==> config.mk <==
export PLATFORM = ihp-sg13g2
export DESIGN_NAME = rv_pipe_ctrl
export DESIGN_NICKNAME = d
export VERILOG_FILES = /design/src/rtl/rv_pipe_ctrl.sv
export SDC_FILE = /design/constraint.sdc
export NUM_CORES = 1
export LEC_CHECK = 0
export BUFFER_PORTS_ARGS = -buffer_cell sg13g2_buf_2
export CORE_MARGIN = 25
export CORE_UTILIZATION = 51
export CTS_CLUSTER_SIZE = 4
export DETAILED_ROUTE_END_ITERATION = 8
export PLACE_DENSITY_LB_ADDON = 0.25
export RECOVER_POWER = 100
export SETUP_SLACK_MARGIN = 0.5
export SYNTH_ARGS = -nofsm -noshare
export SYNTH_HDL_FRONTEND = slang
export SYNTH_SLANG_ARGS = --single-unit
==> constraint.sdc <==
create_clock -name clk -period 1.6 [get_ports clk]
set_input_delay 0.32 -clock clk [delete_from_list [all_inputs] [get_ports clk]]
set_output_delay 0.32 -clock clk [all_outputs]
set_load 0.01 [all_outputs]
==> src/rtl/rv_pipe_ctrl.sv <==
// rv_pipe_ctrl: RV32I control decode carried through ID/EX, EX/MEM and MEM/WB with load-use stall and flush
module rv_pipe_ctrl #(
    parameter int ALUOP_W    = 2,
    parameter int REG_ADDR_W = 5,
    parameter int ILL_CNT_W  = 8
) (
    input  logic                  clk,
    input  logic                  rst_n,
    input  logic                  id_valid,
    input  logic [6:0]            id_opcode,
    input  logic [REG_ADDR_W-1:0] id_rs1,
    input  logic [REG_ADDR_W-1:0] id_rs2,
    input  logic [REG_ADDR_W-1:0] id_rd,
    input  logic                  flush,
    output logic                  stall,
    output logic                  ex_valid,
    output logic [ALUOP_W-1:0]    ex_alu_op,
    output logic                  ex_alu_src,
    output logic [1:0]            ex_a_sel,
    output logic                  ex_branch,
    output logic [1:0]            ex_jump,
    output logic [REG_ADDR_W-1:0] ex_rd,
    output logic                  mem_read,
    output logic                  mem_write,
    output logic [REG_ADDR_W-1:0] mem_rd,
    output logic                  wb_reg_write,
    output logic [1:0]            wb_sel,
    output logic [REG_ADDR_W-1:0] wb_rd,
    output logic                  illegal,
    output logic [ILL_CNT_W-1:0]  ill_count
);
    // d = {alu_op[1:0], alu_src, a_sel[1:0], mem_read, mem_write, reg_write, wb_sel[1:0], branch, jump[1:0]}
    logic [12:0] d, dk;
    logic legal, u1, u2, take, acc;
    logic ex_mr, ex_mw, ex_rw, mem_rw;
    logic [1:0] ex_wb_sel, mem_wb_sel;
    always_comb begin
        d = '0;
        legal = 1'b1;
        u1 = 1'b1;
        u2 = 1'b0;
        case (id_opcode)
            7'b0000011: d = 13'b01_1_00_1_0_1_01_0_00;
            7'b0100011: begin d = 13'b01_1_00_0_1_0_00_0_00; u2 = 1'b1; end
            7'b0110011: begin d = 13'b10_0_00_0_0_1_00_0_00; u2 = 1'b1; end
            7'b1100011: begin d = 13'b11_0_00_0_0_0_00_1_00; u2 = 1'b1; end
            7'b0010011: d = 13'b00_1_00_0_0_1_00_0_00;
            7'b0110111: begin d = 13'b01_1_01_0_0_1_00_0_00; u1 = 1'b0; end
            7'b0010111: begin d = 13'b01_1_10_0_0_1_00_0_00; u1 = 1'b0; end
            7'b1101111: begin d = 13'b01_1_10_0_0_1_10_0_01; u1 = 1'b0; end
            7'b1100111: d = 13'b01_1_00_0_0_1_10_0_10;
            default: begin legal = 1'b0; u1 = 1'b0; end
        endcase
    end
    assign stall = id_valid & ~flush & ex_valid & ex_mr & (ex_rd != '0) &
                   ((u1 & (ex_rd == id_rs1)) | (u2 & (ex_rd == id_rs2)));
    assign take  = id_valid & ~flush & ~stall & legal;
    assign acc   = id_valid & ~flush & ~legal;
    assign dk    = take ? d : '0;
    always_ff @(posedge clk or negedge rst_n) begin
        if (!rst_n) begin
            ex_valid     <= 1'b0;
            ex_alu_op    <= '0;
            ex_alu_src   <= 1'b0;
            ex_a_sel     <= '0;
            ex_mr        <= 1'b0;
            ex_mw        <= 1'b0;
            ex_rw        <= 1'b0;
            ex_wb_sel    <= '0;
            ex_branch    <= 1'b0;
            ex_jump      <= '0;
            ex_rd        <= '0;
            mem_read     <= 1'b0;
            mem_write    <= 1'b0;
            mem_rw       <= 1'b0;
            mem_wb_sel   <= '0;
            mem_rd       <= '0;
            wb_reg_write <= 1'b0;
            wb_sel       <= '0;
            wb_rd        <= '0;
            illegal      <= 1'b0;
            ill_count    <= '0;
        end else begin
            ex_valid     <= take;
            ex_alu_op    <= ALUOP_W'(dk[12:11]);
            ex_alu_src   <= dk[10];
            ex_a_sel     <= dk[9:8];
            ex_mr        <= dk[7];
            ex_mw        <= dk[6];
            ex_rw        <= dk[5] & (id_rd != '0);
            ex_wb_sel    <= dk[4:3];
            ex_branch    <= dk[2];
            ex_jump      <= dk[1:0];
            ex_rd        <= take ? id_rd : '0;
            mem_read     <= ex_mr;
            mem_write    <= ex_mw;
            mem_rw       <= ex_rw;
            mem_wb_sel   <= ex_wb_sel;
            mem_rd       <= ex_rd;
            wb_reg_write <= mem_rw;
            wb_sel       <= mem_wb_sel;
            wb_rd        <= mem_rd;
            illegal      <= acc;
            ill_count    <= (acc && !(&ill_count)) ? ill_count + 1'b1 : ill_count;
        end
    end
endmodule
======== Yosys cells after proc, flatten, opt, wreduce, memory -nomap -nowiden ========
Cells that the tools add are included.
word-level totals
  bits in registers ....................... 46
  word-level logic and storage cells ...... 62
operators by class
  add/sub/neg operators ................... 1
  eq/ne operators ......................... 11
  mux-type cells .......................... 6
  bitwise logic cells ..................... 15
  reduce and logical (&&, ||, !) cells .... 8
operator list
  operator                                             count
  case mux 13 bit (9 select lines)                     1
  equality test 7 x 6 -> 1 bit, second input constant  3
  equality test 7 bit, second input constant           3
  equality test 7 x 5 -> 1 bit, second input constant  2
  two-way mux 13 bit                                   1
  AND 1 bit                                            11
  equality test 5 bit                                  2
  nonzero test 5 bit                                   2
  OR reduction 9 bit                                   1
  adder 8 x 1 -> 8 bit, second input constant          1
  AND reduction 8 bit                                  1
  equality test 7 x 2 -> 1 bit, second input constant  1
  OR reduction 6 bit                                   1
  two-way mux 5 bit                                    1
  two-way mux 1 bit                                    3
  NOT 1 bit                                            3
  OR reduction 3 bit                                   1
  logical AND 1 bit                                    1
  zero test 1 bit                                      1
  OR 1 bit                                             1

======== Logic depth before layout (Yosys ltp) ========
Gate-level depths: netlist (run 1).
  depth in word-level cells ............... 11
  depth in mapped cells ................... 8
  mapped depth without buffers ............ 5

======== Worst setup path before layout (run 1) ========
No wires, ideal clock.
  kind .................................... input -> output
  start point ............................. input id_opcode[3]
  end point ............................... output stall
  arrival ................................. 1.077 ns
  required time ........................... 1.280 ns
  slack ................................... 0.203 ns
  stages .................................. 7
  path buffers ............................ 3
  cell sequence ........................... buf_8 nor2_1 nand4_1 nand3b_1 a221oi_1 buf_2 buf_8
between the ends
  word-level cells in the longest chain between the ends .. 6
  elaborated cells between the ends (all ways) .. 14
  those cells by class .................... eq/ne: 6; mux: 2; bitwise: 4; reduce/logical: 2
ends and longest elaborated chain
  what                                                                              RTL line  RTL
  start, declared                                                                   10        input logic [6:0] id_opcode,
  equality test 7 bit, or another cell as far along                                 42        case (id_opcode)
  OR reduction 6 bit (no source line) / OR reduction 3 bit (equally long branches)  -
  two-way mux 1 bit                                                                 42
  AND 1 bit                                                                         56        ((u1 & (ex_rd == id_rs1)) | (u2 & (ex_rd == id_rs2)));
  OR 1 bit (*)                                                                      56
  AND 1 bit (*)                                                                     55        assign stall = id_valid & ~flush & ex_valid & ex_mr & (ex_rd != '0) &
  end, declared                                                                     15        output logic stall,
Every way passes the cells marked *; elsewhere a longest branch is shown, timed or not.

======== Final worst setup path (run 1) ========
  start point ............................. register ex_rd[3]
  end point ............................... output stall
between the ends
  word-level cells in the longest chain between the ends .. 4
  elaborated cells between the ends (all ways) .. 8
  those cells by class .................... eq/ne: 2; bitwise: 5; reduce/logical: 1
ends and longest elaborated chain
  what                    RTL line  RTL
  start, declared         22        output logic [REG_ADDR_W-1:0] ex_rd,
  start signal, assigned  94        ex_rd <= take ? id_rd : '0;
  equality test 5 bit     56
  AND 1 bit               56
  OR 1 bit                56
  AND 1 bit (*)           55
Marked as above.

==> summary.txt, run 1 <==
Worst setup path
  • Critical path class: flop to output port
  • Max stage delay on crit path: 0.22 ns
  • CP arrival: 1.13 ns
  • CP Cell Sequence: xor2_1, nor4_2, nand3b_1, a221oi_1, buf_1
  • Reg2reg start: ex_rd[3]
  • Critical Path End Type: output port
  • Crit path from: ex_rd[3]
  • WP buf/inv: 1
  • Top delay family on crit path: simple AND/OR/NAND/NOR gates
  • Crit path required time: 1.28 ns
  • Worst-path fanout max: 3
  • Setup crit start kind: flop
  • Critical-path top delay cell: dfrbpq_1

Floorplanning
  • Die Y: 131.8 µm
  • Initial Utilization: 52.94%
  • # Taps: 0
  • Core area: 6439 µm²
  • Ports: 65
  • Site row count: 21
  • Die W: 131.8 µm
  • DIE AREA: approximately 17,000 µm²

Yosys
  • Commonest register cell after synthesis: dfrbpq_1
  • Post-Synthesis Cell Area: 3409 µm²
  • Share of the synthesized area in the top cell type: 63.23%
  • Cell taking the most area after synthesis: dfrbpq_1
  • Top area cells in the synthesized netlist: dfrbpq_1 63%, xor2_1 3.8%, xnor2_1 3.0%
  • Seq/Total Area, Yosys: between 60% and 70%
  • Avg Cell Area, Syn: 22.00 µm²
  • Yosys warns: 1
  • Post-synthesis register bit count: 44
  • Mapped Cells: around 160
  • Syn nets: between 150 and 200
  • Top-count cell post-synth: dfrbpq_1
  • Yosys cell types: 29
  • Synth top cells by count: 44 x dfrbpq_1, 10 x nand2_1, 10 x nor3_1

Timing
  • Final setup viols: 0
  • Final hold viol count: 0
  • FMAX: approximately 0.69 GHz
  • Slew Viols, Final: 0
  • Clk_skew: 0.004973 ns
  • Unrepaired setup endpoints after global routing: yes
  • Tcrit/Tclk final: approximately nine tenths
  • Worst-margin pin slew: ~0.21 ns
  • Setup tns final: 0 ns
  • Worst slew margin: 91.47%
  • Fin crit period: 1.448 ns
  • Pins over their fanout limit: 0
  • Setup ws final: 0.1523 ns

Clock tree
  • CTS Buffer Depth: 2
  • H-tree Lvls: 3
  • Clock root cell: buf_4
  • Clock latency on the worst-skew pair: 0.22 ns
  • Clk pin slew, worst setup/hold paths: 0.04 ns
  • Sinks on Clock Net: 44
  • CTS buffer count: 9
  • CTS tree: done

Global route
  • Largest net degree at the start of global routing: 9
  • Global Route Metal4 Usage: 0.1315%
  • Initial antenna violation count: 0
  • Metal3 Usage GRT: ~9.1%
  • Metal2 Usage GRT: approximately 15%
  • Global-route wire length before repair: 11,110 µm
  • Grt peak-use layer: Metal2
  • GRT Residual Overflow: 0
  • GRT Total Usage: 5.868%
  • Vias in the first global route: 1,592

Flow run
  • Max Cap Viol: 0

Cells and area
  • Nets@finish: between 200 and 300
  • Area of the multi-input gates: ~1100 µm²
  • Share of layout cells above drive strength 1: 21.46%
  • Post-Layout Inst Area: roughly 4300 µm²
  • Utilization after layout: about two thirds
  • # diodes: 0
  • Register Area: 2159 µm²
  • FILL cells: 328
  • Synthesis-to-finish area growth: 27.46%

Placement
  • DP Worst Slack: 0.07275 ns
  • Post-DP HPWL: 5720 µm
  • GPL Wtd Cong: 0.5152
  • Number of port buffers: 64
  • DP Area: 3955 µm²

Power and ir drop
  • Post-layout power: 2310 µW
  • Leak: approximately 0.15 µW
  • Cell Pwr Density: between 500 and 600 nW/µm²
  • VDD IR-drop max: between 3 and 4 mV

Detailed routing
  • DR vias: 1,528
  • Drt drc: 0
  • First drt pass iteration count: 4
  • Wire length per cell: 28.69 µm
  • Final ANT Viol Nets: 0
  • 1st-iter DRT viols: 67
  • Post-Route WL: roughly 7500 µm
  • Vias/cell: 5.854

Worst hold path
  • Worst hold path type: flop to flop
  • Worst Hold Launch: ex_mw

Outcome
  • Status: completed
[per-layer routing]
metal,vias up,routed length [µm]
Metal1,797,-
Metal2,684,4070
Metal3,47,3151
Metal4,0,267
Metal5,-,0
[logic make-up (layout without fill, tap and decap cells)]
kind of cell           Yosys count  after routing  synth area share, %
multiplexers                     1              1               0.5322
AND/OR/NAND/NOR                 69             69                19.53
XOR/XNOR                        16             16                6.812
buffers and inverters           11            117                5.535
AO/OA/AOI/OAI                   14             14                4.364
flip-flops                      44             44                63.23
[stage by stage]
step | cells | hold slack [ns]
detailed placement | 230 | 0.1881
floorplan | 155 | 0.1836
finish | 261 | 0.1953
CTS | 254 | 0.1975
global route | 261 | 0.2024
global placement | 230 | 0.1846
[cells in the final DEF, fill, tap and decap left out, drive strengths merged]
cell type | netlist | routed
nor3 | 10 | 10
nor4 | 9 | 9
nand4 | 5 | 5
or4 | 2 | 2
nor2b | 4 | 4
dfrbpq | 44 | 44
or2 | 1 | 1
nand3b | 2 | 2
xnor2 | 7 | 7
inv | 5 | 9
nand2 | 10 | 10
o21ai | 4 | 4
xor2 | 9 | 9
a221oi | 3 | 3
a21oi | 7 | 7
nand2b | 6 | 6
nand3 | 7 | 7
mux2 | 1 | 1
and4 | 1 | 1
and3 | 2 | 2
and2 | 3 | 3
nor2 | 7 | 7
buf | 6 | 108
[sequential cells by signal, summed over array words and instances (netlist names), 2 cells and up]
register    flops
ex_jump         2
wb_sel          2
ex_alu_op       2
ill_count       8
ex_rd           5
mem_rd          5
ex_wb_sel       2
ex_a_sel        2
wb_rd           5
mem_wb_sel      2
[power by group]
part           internal, µW  total [µW]  switching [µW]
clock network           214         440             226
logic                   120         251             130
registers              1590        1620            34.3
[worst paths after layout]
path / slack (ns) / depth (start not counted) / end
max: 0.15 / 5 / stall
min: 0.20 / 0 / mem_write
max reg2reg: 0.30 / 7 / ex_rd[3]
min reg2reg: 0.20 / 0 / mem_write
max in group asynchronous: 0.78 / 3 / wb_rd[3]
min in group asynchronous: 0.39 / 1 / ex_rw
[layout make-up]
class | instances | area share, %
flip-flops and latches | 44 | 49.69
multi-input cells | 100 | 25.89
clock buffers | 9 | 3.006
clock inverters | 4 | 0.5010
inverters | 5 | 0.6263
repair buffers | 99 | 20.29
[repair_timing]
item	4_1_cts	5_1_grt
setup buffers	11	7
hold endpoints to repair	0	0
pin swaps	19	3
setup endpoints to repair	22	22
hold buffers	0	0
resized for setup	37	15
Power figures use the tool's default switching activity.
==> run 2, diff against run 1 <==
--- a/config.mk
+++ b/config.mk
@@ -5,6 +5,7 @@
 export SDC_FILE = /design/constraint.sdc
 export NUM_CORES = 1
 export LEC_CHECK = 0
+export ABC_AREA = 1
 export BUFFER_PORTS_ARGS = -buffer_cell sg13g2_buf_2
 export CORE_MARGIN = 25
 export CORE_UTILIZATION = 51
==> summary.txt, run 2 <==
Clock tree
  • CTS tree: done
  • CTS buffer count: 9 (unchanged)
  • H-tree Lvls: 3 (unchanged)
  • Sinks on Clock Net: 44 (unchanged)
  • CTS Buffer Depth: 2 (unchanged)
  • Clock latency on the worst-skew pair: 0.23 ns (about the same)
  • Clk pin slew, worst setup/hold paths: 0.04 ns (about the same)
  • Clock root cell: buf_4

Timing
  • Unrepaired setup endpoints after global routing: yes
  • Fin crit period: 1.400 ns (-0.04817 ns)
  • Worst-margin pin slew: 0.2079 ns (-0.005922 ns)
  • Clk_skew: 0.005364 ns (+0.0003912 ns)
  • FMAX: 0.7145 GHz (+3.4%)
  • Final hold viol count: 0 (unchanged)
  • Worst slew margin: 91.71% (+0.24 points)
  • Tcrit/Tclk final: 87.47% (-3.0 points)
  • Setup tns final: 0 ns (unchanged)
  • Fin Hold WS: 0.1949 ns (-0.0003930 ns)
  • Pins over their fanout limit: 0 (unchanged)
  • Final setup viols: 0 (unchanged)
  • Slew Viols, Final: 0 (unchanged)

Yosys
  • Share of the synthesized area in the top cell type: 63.97% (+0.75 points)
  • Avg Cell Area, Syn: 18.93 µm² (-14%)
  • Commonest register cell after synthesis: dfrbpq_1
  • Top area cells in the synthesized netlist: dfrbpq_1 64%, nand2_1 6.7%, nand3_1 4.3%
  • Post-synthesis register bit count: 44 (unchanged)
  • Post-Synthesis Cell Area: 3369 µm² (-1.2%)
  • Yosys warns: 1 (unchanged)
  • Mapped Cells: 178 (+15%)
  • Cell taking the most area after synthesis: dfrbpq_1
  • Synth top cells by count: 44 x dfrbpq_1, 31 x nand2_1, 19 x nor2_1
  • Top-count cell post-synth: dfrbpq_1
  • Yosys cell types: 23 (-21%)
  • Seq/Total Area, Yosys: 63.97% (+0.75 points)
  • Syn nets: 204 (+13%)

Power and ir drop
  • Post-layout power: 2249 µW (-2.7%)
  • VDD IR-drop max: 2.662 mV (-17%)
  • Leak: 0.1372 µW (-9.7%)
  • Cell Pwr Density: 494.3 nW/µm² (-7.0%)

Worst setup path
  • Critical path class: primary input to output port
  • Setup crit start kind: primary input
  • Max stage delay on crit path: 0.11 ns (-0.11 ns)
  • Crit-path most repeated cell: nand2_2
  • Worst-path fanout max: 3 (unchanged)
  • Critical-path top delay cell: a21oi_2
  • Critical Path End Type: output port
  • CP arrival: 1.08 ns (-0.05 ns)
  • Reg2reg start: ex_rd[2]
  • CP Cell Sequence: buf_2, nand2_2, nor2_2, nand2_2, a21oi_2, nor2_2, nor2_1, nand2_2, inv_2, buf_8
  • Crit path required time: 1.28 ns (about the same)
  • Crit path from: id_opcode[0]

Global route
  • Vias in the first global route: 1,542 (-3.1%)
  • Initial antenna violation count: 0 (unchanged)
  • GRT Residual Overflow: 0 (unchanged)
  • GRT Total Usage: 5.464% (-0.40 points)
  • Global-route wire length before repair: 10,270 µm (-7.5%)
  • Largest net degree at the start of global routing: 9 (unchanged)

Floorplanning
  • Site row count: 21 (unchanged)
  • Initial Utilization: 52.64% (-0.31 points)
  • Die Y: 131.3 µm (-0.36%)
  • DIE AREA: 17,230 µm² (-0.73%)
  • Core area: 6401 µm² (-0.59%)
  • Ports: 65 (unchanged)
  • Die W: 131.3 µm (-0.36%)
  • # Taps: 0 (unchanged)

Detailed routing
  • Drt drc: 0 (unchanged)
  • DR vias: 1,503 (-1.6%)
  • WL Metal3: 2461 µm (-22%)
  • 1st-iter DRT viols: 67 (unchanged)
  • Wire length per cell: 23.07 µm (-20%)
  • Routed wl Metal4: 51 µm (-81%)
  • Post-Route WL: 6944 µm (-7.3%)
  • First drt pass iteration count: 4 (unchanged)
  • Vias/cell: 4.993 (-15%)
  • Metal2 wire length: 4432 µm (+8.9%)
  • Final ANT Viol Nets: 0 (unchanged)

Cells and area
  • Cell Count, Final, Fillers Out: 301 (+15%)
  • Largest Register: ill_count
  • Utilization after layout: 71.06% (+3.6 points)
  • Nets@finish: 325 (+14%)
  • Share of layout cells above drive strength 1: 29.24% (+7.8 points)
  • Commonest non-fill, non-tap cell in the layout: buf_1
  • # diodes: 0 (unchanged)
  • FILL cells: 326 (-0.61%)
  • Most frequent cells in the layout: 76 x buf_1, 42 x dfrbpq_1, 29 x buf_2
  • Max reg flops: 8 (unchanged)
  • Synthesis-to-finish area growth: 35.00%

Placement
  • Post-DP HPWL: 4991 µm (-13%)
  • Number of port buffers: 64 (unchanged)
  • GPL Wtd Cong: 0.5489 (+6.5%)
  • Placed instance count: 250 (+8.7%)

Flow run
  • Max Cap Viol: 0 (unchanged)

Worst hold path
  • Worst Hold Launch: ex_wb_sel[1]
  • Worst hold path type: flop to flop

Outcome
  • Status: completed
[run 2: changes by cell type in the layout (fill, tap and decap cells not counted), moves of 6 or more]
| cell | change |
|---|---|
| nand2_2 | +17 |
| nand2_1 | +10 |
| nor2_1 | +10 |
| nand3_1 | +9 |
| buf_2 | +7 |
| nor3_1 | -7 |
| nor2_2 | +6 |
| nor4_1 | -6 |
[run 2: cells by family (layout without fill, tap and decap cells)]
kind of cell | Yosys count | after routing | synth area share (%)
buffers and inverters | 17 | 140 | 3.339
and+or+nand+nor | 99 | 99 | 25.47
xor gates and xnor gates | 14 | 14 | 6.031
AOI/OAI and AO/OA | 4 | 4 | 1.185
DFF | 44 | 44 | 63.97
[run 2: critical path, delay by kind of cell]
kind / cells / cell delay, ns
and+or+nand+nor: 6 / 0.49
buffers and inverters: 3 / 0.17
AOI/OAI and AO/OA: 1 / 0.11
[run 2: routing by layer]
metal	track usage, %	share of wire [%]
Metal3	7.406	35
Metal2	15.40	64
Metal4	0	0.73
Metal5	0	0
[run 2: layout make-up]
cell class	instances	area [µm²]	area share, %
sequential	44	2159	47.47
multi-input combinational	117	1185	26.05
timing repair buffer	111	950.7	20.90
clock buffer	9	130.6	2.872
inverter	16	101.6	2.234
clock inverter	4	21.77	0.4787
[run 2: final timing paths]
kind / to / cells after the start / slack (ns)
worst max-delay path: stall / 10 / 0.20
worst min-delay path: mem_wb_sel[1] / 0 / 0.19
worst max register to register: ex_wb_sel[1] / 13 / 0.21
worst min register to register: mem_wb_sel[1] / 0 / 0.19
max in group asynchronous: ex_rd[2] / 3 / 0.79
min in group asynchronous: ill_count[3] / 1 / 0.41
[run 2: per-stage QoR]
stage	instance area, µm²	worst slack (ns)
floorplan	3407	0.4072
global placement	4032	0.1343
detailed placement	4032	0.1307
CTS	4438	0.2658
global route	4549	0.09665
finish	4549	0.2005
[run 2: timing repair]
| item | in CTS | in global routing |
|---|---|---|
| pin swaps | 9 | 9 |
| hold endpoints to repair | 0 | 0 |
| hold buffers | 0 | 0 |
| cloned | 0 | 0 |
| resized for setup | 26 | 27 |
| setup buffers | 19 | 19 |
| endpoints found under the setup margin | 18 | 27 |
[run 2: report_power, final]
| part | switching [µW] | internal [µW] |
|---|---|---|
| sequential | 27.9 | 1550 |
| clock | 230 | 214 |
| combinational | 109 | 114 |
